File: src/rtl/cmp_rgb_pwm_pkg.sv
// cmp_rgb_pkg: shared types and constants for the RGB compare-to-colour block.
//   state_t    : handshake/compare FSM states
//   cmp_code_t : committed comparison result encoding
//   COL_*      : 3-bit {R,G,B} colour patterns, plus colour_of() lookup
package cmp_rgb_pkg;

  typedef enum logic [1:0] {
    S_IDLE = 2'd0,
    S_CMP  = 2'd1,
    S_DONE = 2'd2
  } state_t;

  typedef enum logic [1:0] {
    CMP_NONE = 2'b00,
    CMP_GT   = 2'b01,
    CMP_EQ   = 2'b10,
    CMP_LT   = 2'b11
  } cmp_code_t;

  localparam logic [2:0] COL_DARK = 3'b000;
  localparam logic [2:0] COL_GT   = 3'b101;  // magenta
  localparam logic [2:0] COL_EQ   = 3'b110;  // yellow
  localparam logic [2:0] COL_LT   = 3'b011;  // cyan

  function automatic logic [2:0] colour_of(input cmp_code_t code);
    logic [2:0] col;
    col = COL_DARK;
    unique case (code)
      CMP_GT:  col = COL_GT;
      CMP_EQ:  col = COL_EQ;
      CMP_LT:  col = COL_LT;
      default: col = COL_DARK;
    endcase
    return col;
  endfunction

endpackage

File: src/rtl/cmp_rgb_pwm_rgb_pwm.sv
// rgb_pwm: shared-duty PWM brightness gate for the three LED channels.
//   clk, rst_n        : clock, synchronous active-low reset
//   duty[PWM_BITS-1:0]: on-time per 2^PWM_BITS-cycle period, sampled every cycle
//   colour[2:0]       : {R,G,B} enable pattern
//   red, green, blue  : registered, PWM-gated LED drives (active-high)
module rgb_pwm #(
  parameter int PWM_BITS = 8
) (
  input  logic                clk,
  input  logic                rst_n,
  input  logic [PWM_BITS-1:0] duty,
  input  logic [2:0]          colour,
  output logic                red,
  output logic                green,
  output logic                blue
);

  logic [PWM_BITS-1:0] pwm_cnt;
  logic                pwm_on_d;

  // Strict less-than: duty=0 never lights, all-ones lights all but one slot.
  assign pwm_on_d = (pwm_cnt < duty);

  // Stage p0 -> p1: counter advance and registered gating of colour by pwm_on.
  always_ff @(posedge clk) begin
    if (!rst_n) begin
      pwm_cnt <= '0;
      red     <= 1'b0;
      green   <= 1'b0;
      blue    <= 1'b0;
    end else begin
      pwm_cnt <= pwm_cnt + 1'b1;
      red     <= colour[2] & pwm_on_d;
      green   <= colour[1] & pwm_on_d;
      blue    <= colour[0] & pwm_on_d;
    end
  end

endmodule

File: src/rtl/cmp_rgb_pwm.sv
// cmp_rgb_pwm: handshaked magnitude comparator driving a PWM-dimmed RGB LED.
//   clk, rst_n     : clock, synchronous active-low reset
//   in_valid/ready : operand handshake; a, b [WIDTH-1:0] captured on accept
//   duty           : LED on-time per PWM period [PWM_BITS-1:0]
//   out_valid      : one-cycle pulse when cmp_code/colour are committed
//   cmp_code[1:0]  : 00 none, 01 A>B, 10 A==B, 11 A<B (held until next result)
//   red/green/blue : PWM-gated colour outputs
// Build option: define CMP_SIGNED_EN for two's-complement comparison.
module cmp_rgb_pwm #(
  parameter int WIDTH    = 4,
  parameter int PWM_BITS = 8
) (
  input  logic                clk,
  input  logic                rst_n,
  input  logic                in_valid,
  output logic                in_ready,
  input  logic [WIDTH-1:0]    a,
  input  logic [WIDTH-1:0]    b,
  input  logic [PWM_BITS-1:0] duty,
  output logic                out_valid,
  output logic [1:0]          cmp_code,
  output logic                red,
  output logic                green,
  output logic                blue
);
  import cmp_rgb_pkg::*;

  state_t           state;
  logic [WIDTH-1:0] op_a;
  logic [WIDTH-1:0] op_b;
  cmp_code_t        cmp_res;
  logic [2:0]       colour;

  function automatic cmp_code_t compare(input logic [WIDTH-1:0] x,
                                        input logic [WIDTH-1:0] y);
    cmp_code_t r;
`ifdef CMP_SIGNED_EN
    logic signed [WIDTH-1:0] sx;
    logic signed [WIDTH-1:0] sy;
    sx = $signed(x);
    sy = $signed(y);
    if (sx > sy)       r = CMP_GT;
    else if (sx == sy) r = CMP_EQ;
    else               r = CMP_LT;
`else
    if (x > y)         r = CMP_GT;
    else if (x == y)   r = CMP_EQ;
    else               r = CMP_LT;
`endif
    return r;
  endfunction

  // Stage p0: operand capture on accept. Stage p1: registered compare.
  // Data registers carry no reset; an in-flight pair is dropped by the FSM.
  always_ff @(posedge clk) begin
    if (in_ready && in_valid) begin
      op_a <= a;
      op_b <= b;
    end
    if (state == S_CMP) begin
      cmp_res <= compare(op_a, op_b);
    end
  end

  // Stage p2: control FSM and commit of result/colour.
  always_ff @(posedge clk) begin
    if (!rst_n) begin
      state     <= S_IDLE;
      in_ready  <= 1'b1;
      out_valid <= 1'b0;
      cmp_code  <= CMP_NONE;
      colour    <= COL_DARK;
    end else begin
      out_valid <= 1'b0;
      unique case (state)
        S_IDLE: begin
          if (in_valid) begin
            state    <= S_CMP;
            in_ready <= 1'b0;
          end
        end
        S_CMP: begin
          state <= S_DONE;
        end
        S_DONE: begin
          cmp_code  <= cmp_res;
          colour    <= colour_of(cmp_res);
          out_valid <= 1'b1;
          in_ready  <= 1'b1;
          state     <= S_IDLE;
        end
        default: begin
          state    <= S_IDLE;
          in_ready <= 1'b1;
        end
      endcase
    end
  end

  rgb_pwm #(
    .PWM_BITS(PWM_BITS)
  ) u_pwm (
    .clk   (clk),
    .rst_n (rst_n),
    .duty  (duty),
    .colour(colour),
    .red   (red),
    .green (green),
    .blue  (blue)
  );

endmodule

File: config.mk
export PLATFORM = asap7
export DESIGN_NAME = cmp_rgb_pwm
export DESIGN_NICKNAME = d
export VERILOG_FILES = /design/src/rtl/cmp_rgb_pwm_pkg.sv /design/src/rtl/cmp_rgb_pwm_rgb_pwm.sv /design/src/rtl/cmp_rgb_pwm.sv
export SDC_FILE = /design/constraint.sdc
export NUM_CORES = 1
export LEC_CHECK = 0
export ABC_AREA = 1
export BUFFER_PORTS_ARGS = -buffer_cell BUFx2_ASAP7_75t_R
export CORE_ASPECT_RATIO = 1.5
export CORE_MARGIN = 2
export CORE_UTILIZATION = 38
export CORNER = TC
export CTS_CLUSTER_SIZE = 24
export DETAILED_ROUTE_END_ITERATION = 10
export PLACE_DENSITY = 0.57
export SLEW_MARGIN = 20
export SYNTH_ARGS = -nofsm -noshare
export SYNTH_HDL_FRONTEND = slang
export SYNTH_SLANG_ARGS = --single-unit
export TNS_END_PERCENT = 30
File: constraint.sdc
# times in ps, capacitances in fF
create_clock -name clk -period 300 [get_ports clk]
set_clock_uncertainty 15 [all_clocks]
set_input_delay 60 -clock clk [delete_from_list [all_inputs] [get_ports clk]]
set_output_delay 60 -clock clk [all_outputs]
set_load 2 [all_outputs]
==> flow_summary.yaml, run 1 <==
setup_path:
  r2r-start: "u_pwm.pwm_cnt[0]$_SDFF_PN0_"
  arrival_ps: 162
  startpoint_type: "flip-flop"
  startpoint: "in_ready$_SDFFE_PN1P_"
  cp-end-kind: "primary output"
  cp.required_ps: 225
  worstSetupPathType: "flip-flop to primary output"
  worstPathMaxFanout: 8
  rrSetupSlack_ps: 67
timing:
  period_minus_slack_ps: 237.4
  postLayoutSetupSlackWorst_ps: 62.56
  finalCritPeriodShare_pct: 79.15
  rsz0062_at_grt: "no"
  fin_tns_setup_ps: 0
  slew_viol_final: 0
  fmax_mhz: 4212
  hold_violations: 0
  slew_headroom_pct: 72.84
  final-setup-viol-count: 0
  worst_pin_slew_ps: 86.91
placed_design:
  place_ws_ps: 70.79
  port_buffers: 25
  place.gp.congestion: 0.5077
  hpwl_um: 268.8
  placed_cells: 247
  placed_area_sq_um: 23.65
clock_tree:
  h-tree-depth: 1
  ctsHoldBuffers: 0
  cts_made_buffers: 3
  cts_resized: 0
  clk_path_buf_depth: 2
  postCtsSetupBuffers: 0
  cts-root-buf: "BUFx2"
  clk_latency_ps: 52
  clock-sinks: 28
  clk_pin_slew_ps: 46
  tritoncts: "done"
worst_hold_path:
  min_path_type: "primary input to flip-flop"
  hold_start: "a[3]"
detailed_routing:
  wl_per_cell_um: 1.243
  drt_iter0_drc: 25
  vias_per_cell: 4.936
  dr.pass1.iters: 2
  postRouteAntennaNets: 0
  via_count: 1239
  wirelength_um: 312
  drc: 0
power:
  p_per_area_nw_per_um2: 9564
  p_leak_nw: 18.72
  finalPower_mw: 0.2294
  clkPwrFrac_pct: 21.4
  p_seq_share_pct: 56.9
  internal_power_mw: 0.1646
  swShare_pct: 28.22
  pwr-share-comb_pct: 21.7
  vdd.ir_drop.worst_mv: 4.408
  switchingPower_mw: 0.06475
finish:
  stdcell_area_sq_um: 23.98
  syn2layout_area_growth_pct: 17.50
  fillers: 280
  drive_above_1_share_pct: 33.16
  nets: 207
  antennaDiodeCount: 0
  stdcell_count: 251
flow_run:
  maxCapViolCount: 0
logic_synthesis:
  yosysSeqAreaShare_pct: 40.00
  synth-warning-count: 1
  synth.distinct_cells: 26
  synth-seq-cells: 28
  syn_area_per_cell_sq_um: 0.1245
  synthesis.nets: 183
  netlist_area_sq_um: 20.41
  syn_inst: 164
  ys_dominant_reg_cell: "DFFHQNx1"
  synthArstFlopShare_pct: 0
floorplan:
  initial_core_util_pct: 40.14
  die_y_um: 12.98
  placementRows: 32
  dieArea_sq_um: 129.6
  ios: 26
  die_w_um: 9.984
  coreArea_sq_um: 50.86
grt:
  grt_usage_pct: 3.100
  grt_pass1_vias: 1255
  grt_max_degree: 16
  grt_pass1_wl_um: 528
  gr-total-overflow: 0
run_status:
  outcome: "complete, no violations"
## kinds of logic after synthesis
family          synth area share [%]
compound gates                 13.43
xor+xnor                       6.286
fa+ha+maj                      2.571
buf+inv                        9.714
flops                          40.00
simple gates                   28.00
## power by group through the flow
stage               Sequential (mW)  Clock, mW  Combinational, mW
floorplan                     0.135          0             0.0420
global placement              0.136          0             0.0496
detailed placement            0.136          0             0.0502
CTS                           0.131     0.0502             0.0504
global route                  0.131     0.0536             0.0527
finish                        0.131     0.0490             0.0498
## layer usage
metal  vias up  track usage [%]  routed length [um]
M7           -                0                   0
M6           0                0                   0
M5           0            1.329                  13
M4          13            1.596                  23
M3          36            6.585                 156
M2         640            5.574                 119
M1         550                -                   -
## cell type report
class	count	area (sq um)	area share, %
Tap cell	64	1.866	7.781
Clock buffer	4	0.3353	1.398
Multi-Input combinational cell	96	10.26	42.80
Sequential cell	28	8.165	34.04
Timing Repair Buffer	25	1.823	7.599
Inverter	34	1.531	6.383
## through the flow
step	utilization [%]	hold slack (ps)
final	47.16	7.092
after CTS	47.16	5.472
after global routing	47.16	1.689
after floorplan	-	49.00
after global placement	46.50	51.03
after detailed placement	46.50	51.19
## worst max-delay path: stages, from the launching register on
cell	delay, ps
DFFHQNx1	61
INVx2	22
BUFx2	27
## synthesized netlist by cell type, types with 2 or more instances
| library cell | n | share of area [%] |
|---|---|---|
| AND3x1 | 11 | 4.7 |
| AND4x1 | 2 | 1.0 |
| AO21x1 | 7 | 3.0 |
| AOI21x1 | 6 | 3.4 |
| BUFx2 | 5 | 1.8 |
| DFFHQNx1 | 28 | 40 |
| INVx1 | 31 | 6.6 |
| INVx2 | 3 | 0.86 |
| MAJx2 | 4 | 2.6 |
| NAND2x1 | 17 | 7.3 |
| NAND3x1 | 2 | 1.6 |
| NOR2x1 | 15 | 6.4 |
| NOR2x2 | 3 | 2.1 |
| OA211x2 | 2 | 1.1 |
| OA21x2 | 7 | 3.5 |
| OAI21x1 | 3 | 1.7 |
| OR2x2 | 3 | 1.3 |
| XNOR2x2 | 5 | 3.9 |
| XOR2x2 | 3 | 2.4 |
## final timing paths
kind | endpoint | depth (start not counted)
max | in_ready | 2
min | op_a[3]$_DFFE_PP_ | 2
max reg2reg | u_pwm.pwm_cnt[6]$_SDFF_PN0_ | 5
min reg2reg | state[0]$_SDFFE_PN0P_ | 1
## sequential cells by signal (all words and copies together), names as in the netlist, 2 cells and up
signal / flops
cmp_code: 2
op_a: 4
state: 2
u_pwm.pwm_cnt: 8
cmp_res: 2
op_b: 4
## layout by cell type (no fill, tap or decap), drive strengths merged
| cell type | netlist | routed |
|---|---|---|
| INV | 34 | 34 |
| BUF | 6 | 29 |
| DFFHQN | 28 | 28 |
| NOR2 | 18 | 18 |
| NAND2 | 17 | 17 |
| AND3 | 12 | 12 |
| OA21 | 7 | 7 |
| AO21 | 7 | 7 |
| AOI21 | 6 | 6 |
| XNOR2 | 5 | 5 |
| MAJ | 4 | 4 |
| OR2 | 3 | 3 |
| OAI21 | 3 | 3 |
| XOR2 | 3 | 3 |
| NAND3 | 3 | 3 |
| AND4 | 2 | 2 |
| OA211 | 2 | 2 |
| OR3 | 1 | 1 |
| NOR3 | 1 | 1 |
| AO22 | 1 | 1 |
| AND2 | 1 | 1 |
Power figures use the tool's default switching activity.
==> inputs of run 2 (changes only) <==
--- a/config.mk
+++ b/config.mk
@@ -5,7 +5,7 @@
 export SDC_FILE = /design/constraint.sdc
 export NUM_CORES = 1
 export LEC_CHECK = 0
-export ABC_AREA = 1
+export ABC_AREA = 0
 export BUFFER_PORTS_ARGS = -buffer_cell BUFx2_ASAP7_75t_R
 export CORE_ASPECT_RATIO = 1.5
 export CORE_MARGIN = 2
@@ -13,7 +13,7 @@
 export CORNER = TC
 export CTS_CLUSTER_SIZE = 24
 export DETAILED_ROUTE_END_ITERATION = 10
-export PLACE_DENSITY = 0.57
+export PLACE_DENSITY = 0.6
 export SLEW_MARGIN = 20
 export SYNTH_ARGS = -nofsm -noshare
 export SYNTH_HDL_FRONTEND = slang
==> constraint.sdc (replaced) <==
# times in ps, capacitances in fF
create_clock -name clk -period 195 [get_ports clk]
set_clock_uncertainty 15 [all_clocks]
set_input_delay 39 -clock clk [delete_from_list [all_inputs] [get_ports clk]]
set_output_delay 39 -clock clk [all_outputs]
set_load 2 [all_outputs]
==> run 2 against run 1 <==
The flow now finishes with violations (negative setup slack). Core utilization is 9.5 points higher. Count of clock-buffer cells in the layout is 1 lower. Sequential cell count stayed put. Register-to-register slack worse by 93 ps. Clock power is 40% higher. Cell count is 2.8% higher. Non-clock buffer count is 42 higher. Critical path type is now flip-flop to flip-flop. Area after synthesis is 10% lower.
==> flow_summary.yaml, run 2 <==
detailed_routing:
  vias_per_cell: 5.066
  wl_per_cell_um: 1.244
  dr_wl_m4_um: 25
  wl_m3_um: 151
  wl_m2_um: 112
  dr.pass1.iters: 2
  drt_iter0_drc: 22
  via_count: 1307
  drc: 0
  postRouteAntennaNets: 0
  wirelength_um: 321
timing:
  final-setup-viol-count: 12
  period_minus_slack_ps: 221.3
  hold_violations: 0
  worst_pin_slew_ps: 72.44
  slew_headroom_pct: 77.36
  postLayoutSetupSlackWorst_ps: -26.31
  finalCritPeriodShare_pct: 113.5
  slew_viol_final: 0
  rsz0062_at_grt: "yes"
  fmax_mhz: 4519
  fin_hold_ws_ps: 2.459
run_status:
  outcome: "finished with violations"
  violations: "negative setup slack"
setup_path:
  arrival_ps: 251
  crit_family: "simple AND/OR/NAND/NOR gates"
  worstSetupPathType: "flip-flop to flip-flop"
  crit_path_top_delay_cell: "DFFHQNx1"
  reg2reg_to: "u_pwm.pwm_cnt[6]$_SDFF_PN0_"
  cp.required_ps: 225
  cp_cell_sequence: "OR4x1 -> BUFx3 -> OR3x1 -> NAND2x1 -> AND3x1"
  r2r-start: "u_pwm.pwm_cnt[3]$_SDFF_PN0_"
  cp-end-kind: "flip-flop"
  r2r_cells: 5
  path_buf_inv: 1
  crit_path_max_incr_delay_ps: 62
  startpoint_type: "flip-flop"
  rrSetupSlack_ps: -26
  worstPathMaxFanout: 3
placed_design:
  port_buffers: 25
  hpwl_um: 261.2
  place_ws_ps: -33.22
  placed_cells: 236
  place.gp.congestion: 0.4942
logic_synthesis:
  syn_inst: 132
  yosysMostFrequentCell: "DFFHQNx1"
  synthesis.nets: 151
  yosysTopAreaCellShare_pct: 44.62
  synth-seq-cells: 28
  synth-warning-count: 1
  synth.distinct_cells: 29
  ys_top_cells_by_area: "DFFHQNx1, NOR2x1, AO21x1"
  synthArstFlopShare_pct: 0
  yosysSeqAreaShare_pct: 44.62
  netlist_area_sq_um: 18.30
  syn_area_per_cell_sq_um: 0.1386
  yosysTopAreaCell: "DFFHQNx1"
  ys_dominant_reg_cell: "DFFHQNx1"
  synth_common_cells: "DFFHQNx1, INVx1, NOR2x1, AO21x1, AND2x2"
power:
  finalPower_mw: 0.3687
  p_leak_nw: 23.33
  p_per_area_nw_per_um2: 14430
  vdd.ir_drop.worst_mv: 5.923
floorplan:
  coreArea_sq_um: 45.05
  die_y_um: 12.50
  ios: 26
  placementRows: 30
  dieArea_sq_um: 120.8
  die_w_um: 9.665
  initial_core_util_pct: 40.62
finish:
  largest_reg_flops: 8
  drive_above_1_share_pct: 52.53
  stdcell_count: 258
  antennaDiodeCount: 0
  final_common_cell: "BUFx2"
  nets: 218
  syn2layout_area_growth_pct: 39.60
  final_cell_mix: "BUFx2, BUFx3, DFFHQNx1"
  fillers: 226
  top_register: "u_pwm.pwm_cnt"
  top_regs: "u_pwm.pwm_cnt (8), op_a (4), op_b (4)"
clock_tree:
  cts_made_buffers: 3
  cts-root-buf: "BUFx2"
  h-tree-depth: 1
  clk_pin_slew_ps: 48
  clk_path_buf_depth: 2
  clock-sinks: 28
  clk_latency_ps: 52
  tritoncts: "done"
worst_hold_path:
  hold_end: "op_a[3]$_DFFE_PP_"
  holdPathStages: 3
  min_path_type: "primary input to flip-flop"
  hold_start: "a[3]"
flow_run:
  maxCapViolCount: 0
grt:
  grt_usage_pct: 3.393
  grt_pass1_vias: 1337
  gr-total-overflow: 0
  grt_max_degree: 19
  grt_pass1_wl_um: 534
==> run 2: cell count changes in the layout (fill, tap and decap cells not counted), sizes merged, moves of 5 or more <==
cell   delta
OA21      -5
NOR2      -8
INV      -16
NAND2    -13
AND3      -5
AND2      +8
BUF      +41
AOI21     -5
==> run 2: area by class of cell <==
class / instances / area [sq um] / area share (%)
clock inverter: 1 / 0.07290 / 0.2854
inverter: 17 / 0.7727 / 3.025
tap: 60 / 1.750 / 6.849
multi-input combinational: 82 / 9.025 / 35.33
sequential: 28 / 8.165 / 31.96
timing repair buffer: 67 / 5.540 / 21.69
clock buffer: 3 / 0.2187 / 0.8562
==> run 2: tightest hold or removal path, delay by kind of cell <==
family          cells  cell delay [ps]
compound gates      1               19
buf+inv             2               32
==> run 2: per-layer routing <==
layer	share of wire [%]	GRT usage, %	vias to the layer above
M1	-	-	581
M7	0	0	-
M2	35	5.984	671
M4	7.8	1.626	18
M5	9.7	2.176	0
M6	0	0	0
M3	47	6.799	37
==> run 2: report_power, final <==
group | switching (mW) | internal [mW]
logic | 0.0379 | 0.0625
clock network | 0.0501 | 0.0183
registers | 0.0101 | 0.190
total | 0.0980 | 0.271
==> run 2: kinds of logic (layout without fill, tap and decap cells) <==
kind of cell    after synthesis  in the layout  share of synthesized area [%]
simple gates                 44             44                          22.23
compound gates               29             29                          19.28
flops                        28             28                          44.62
buf+inv                      22             88                          6.135
xor+xnor                      8              8                          7.012
fa+ha+maj                     1              1                         0.7171
==> run 2: per-stage QoR <==
step / setup TNS [ps] / area [sq um] / util [%]
6_report: -192.5 / 25.54 / 56.70
5_1_grt: -285.5 / 25.54 / 56.70
4_1_cts: -204.3 / 25.02 / 55.53
3_5_place_dp: -162.3 / 23.59 / 52.36
3_3_place_gp: -146.8 / 23.59 / 52.36
2_1_floorplan: -185.1 / 18.30 / -
==> run 2: worst max path at each step <==
stage                                start                           to  slack (ps)  cells past startpoint
2_1_floorplan  u_pwm.pwm_cnt[0]$_SDFF_PN0_  u_pwm.pwm_cnt[7]$_SDFF_PN0_         -50                      4
3_3_place_gp   u_pwm.pwm_cnt[0]$_SDFF_PN0_  u_pwm.pwm_cnt[7]$_SDFF_PN0_         -31                      4
3_5_place_dp   u_pwm.pwm_cnt[0]$_SDFF_PN0_  u_pwm.pwm_cnt[7]$_SDFF_PN0_         -33                      4
4_1_cts        u_pwm.pwm_cnt[1]$_SDFF_PN0_  u_pwm.pwm_cnt[7]$_SDFF_PN0_         -28                      4
5_1_grt        u_pwm.pwm_cnt[3]$_SDFF_PN0_  u_pwm.pwm_cnt[6]$_SDFF_PN0_         -32                      5
6_report       u_pwm.pwm_cnt[3]$_SDFF_PN0_  u_pwm.pwm_cnt[6]$_SDFF_PN0_         -26                      5
==> run 2: timing repair <==
action	CTS	global route
setup buffers	2	0
pin swaps	11	5
endpoints found under the hold margin	9	7
resized for setup	12	1
endpoints found under the setup margin	16	16
hold buffers	9	7
==> inputs of run 3 (changes only) <==
==> constraint.sdc (replaced) <==
# times in ps, capacitances in fF
create_clock -name clk -period 180 [get_ports clk]
set_clock_uncertainty 15 [all_clocks]
set_input_delay 36 -clock clk [delete_from_list [all_inputs] [get_ports clk]]
set_output_delay 36 -clock clk [all_outputs]
set_load 2 [all_outputs]
==> run 3 against run 2 <==
The run still ends with negative setup slack unresolved. Global-route usage increased by 0.20 points. Clock power up 9.2%. Worst hold slack improved by 9.8 ps. Die area is the same. Sequential power grew 8%. Count of clock-buffer cells in the layout is the same. Fmax decreased by 2.2%. Via count increased by 4.1%. Power rose by 10%. Register-to-register slack worse by 20 ps. Combinational power grew 16%. Cell count is 3.1% higher. Critical path type unchanged. Critical endpoint is now u_pwm.pwm_cnt[7]$_SDFF_PN0_. Largest power group unchanged.
==> flow_summary.yaml, run 3 (synthesis results as in run 2) <==
placed_design:
  place.gp.congestion: 0.4954
  port_buffers: 25
  placed_cells: 242
  hpwl_um: 275.4
  placed_area_sq_um: 24.13
  place_ws_ps: -43.07
setup_path:
  startpoint_type: "flip-flop"
  arrival_ps: 257
  worstSetupPathType: "flip-flop to flip-flop"
  cp-end-kind: "flip-flop"
  cp.required_ps: 211
  worstPathMaxFanout: 3
floorplan:
  ios: 26
  placementRows: 30
  coreArea_sq_um: 45.05
  die_w_um: 9.665
  die_y_um: 12.50
  dieArea_sq_um: 120.8
  initial_core_util_pct: 40.62
grt:
  grt_max_degree: 19
  grt_pass1_vias: 1419
  gr-total-overflow: 0
  grt_pass1_wl_um: 562
  grt_usage_pct: 3.594
clock_tree:
  tritoncts: "done"
  clk_latency_ps: 52
  cts_made_buffers: 3
  h-tree-depth: 1
  clk_path_buf_depth: 2
  cts-root-buf: "BUFx2"
  clk_pin_slew_ps: 47
  clock-sinks: 28
timing:
  finalCritPeriodShare_pct: 125.7
  worst_pin_slew_ps: 59.91
  rsz0062_at_grt: "yes"
  period_minus_slack_ps: 226.2
  postLayoutSetupSlackWorst_ps: -46.24
  fmax_mhz: 4420
  hold_violations: 0
  slew_viol_final: 0
  slew_headroom_pct: 81.28
  final-setup-viol-count: 25
detailed_routing:
  wl_per_cell_um: 1.263
  via_count: 1360
  vias_per_cell: 5.113
  dr_wl_m4_um: 20
  wirelength_um: 336
  dr.pass1.iters: 2
  drt_iter0_drc: 26
  postRouteAntennaNets: 0
  drc: 0
  wl_m3_um: 177
  wl_m2_um: 117
worst_hold_path:
  min_path_type: "primary input to flip-flop"
power:
  vdd.ir_drop.worst_mv: 7.235
  p_leak_nw: 24.69
  p_per_area_nw_per_um2: 15440
  finalPower_mw: 0.4071
finish:
  final-seq-area_sq_um: 8.165
  syn2layout_area_growth_pct: 44.06
  final_cell_mix: "BUFx2, BUFx3, DFFHQNx1"
  drive_above_1_share_pct: 54.85
  final_common_cell: "BUFx2"
  largest_reg_flops: 8
  stdcell_count: 266
  nets: 226
  fillers: 260
  fin_util_pct: 58.51
  stdcell_area_sq_um: 26.36
  antennaDiodeCount: 0
  top_register: "u_pwm.pwm_cnt"
  top_regs: "u_pwm.pwm_cnt (8), op_a (4), op_b (4)"
  multi_input_area_sq_um: 9.244
flow_run:
  maxCapViolCount: 0
run_status:
  violations: "negative setup slack"
  outcome: "finished with violations"
[run 3: changes by cell type in the layout (fill, tap and decap cells not counted)]
cell | previous run | this run
AND2x4 | 1 | 3
AND2x2 | 8 | 5
AO22x1 | 2 | 1
AO22x2 | 1 | 2
AND2x6 | 0 | 1
BUFx2 | 37 | 40
BUFx3 | 30 | 36
BUFx6f | 3 | 2
[run 3: layer usage]
layer | GRT usage, % | vias up | share of wire (%)
M1 | - | 597 | -
M2 | 6.047 | 712 | 35
M3 | 8.168 | 37 | 53
M4 | 1.384 | 14 | 6.0
M5 | 1.666 | 0 | 6.0
M6 | 0 | 0 | 0
M7 | 0 | - | 0
[run 3: stage by stage]
step / hold WS (ps) / setup TNS (ps)
3_5_place_dp: 44.50 / -285.5
3_3_place_gp: 44.98 / -257.2
2_1_floorplan: 24.61 / -410.0
4_1_cts: 0.1883 / -398.3
5_1_grt: 10.02 / -572.9
6_report: 12.30 / -402.2
[run 3: path summary, 6_finish.rpt]
| path | from | to | slack, ps | cells past startpoint |
|---|---|---|---|---|
| min reg2reg | colour[2]$_SDFFE_PN0P_ | u_pwm.red$_SDFF_PN0_ | 51 | 2 |
| min | duty[4] | u_pwm.blue$_SDFF_PN0_ | 12 | 4 |
| max reg2reg | u_pwm.pwm_cnt[3]$_SDFF_PN0_ | u_pwm.pwm_cnt[7]$_SDFF_PN0_ | -46 | 4 |
| max | u_pwm.pwm_cnt[3]$_SDFF_PN0_ | u_pwm.pwm_cnt[7]$_SDFF_PN0_ | -46 | 4 |
[run 3: what timing repair did]
action | in CTS | in global routing
hold buffers | 18 | 1
resized for setup | 12 | 4
setup buffers | 0 | 1
endpoints found under the hold margin | 9 | 3
pin swaps | 11 | 2
setup endpoints to repair | 25 | 22
[run 3: worst max-delay path, stage by stage, from the launching register on]
cell	delay (ps)
DFFHQNx1	62
OR4x1	47
OR4x1	42
XOR2x2	36
AND2x4	18
[run 3: where the power goes]
| group | total (mW) | internal (mW) | switching [mW] |
|---|---|---|---|
| combinational | 0.116 | 0.0725 | 0.0433 |
| sequential | 0.217 | 0.206 | 0.0109 |
| clock | 0.0747 | 0.0198 | 0.0548 |
[run 3: cell type report]
class	instances	share of cell area, %
Tap cell	60	6.637
Clock inverter	1	0.2765
Multi-Input combinational cell	82	35.07
Timing Repair Buffer	75	23.29
Inverter	17	2.931
Clock buffer	3	0.8296
Sequential cell	28	30.97
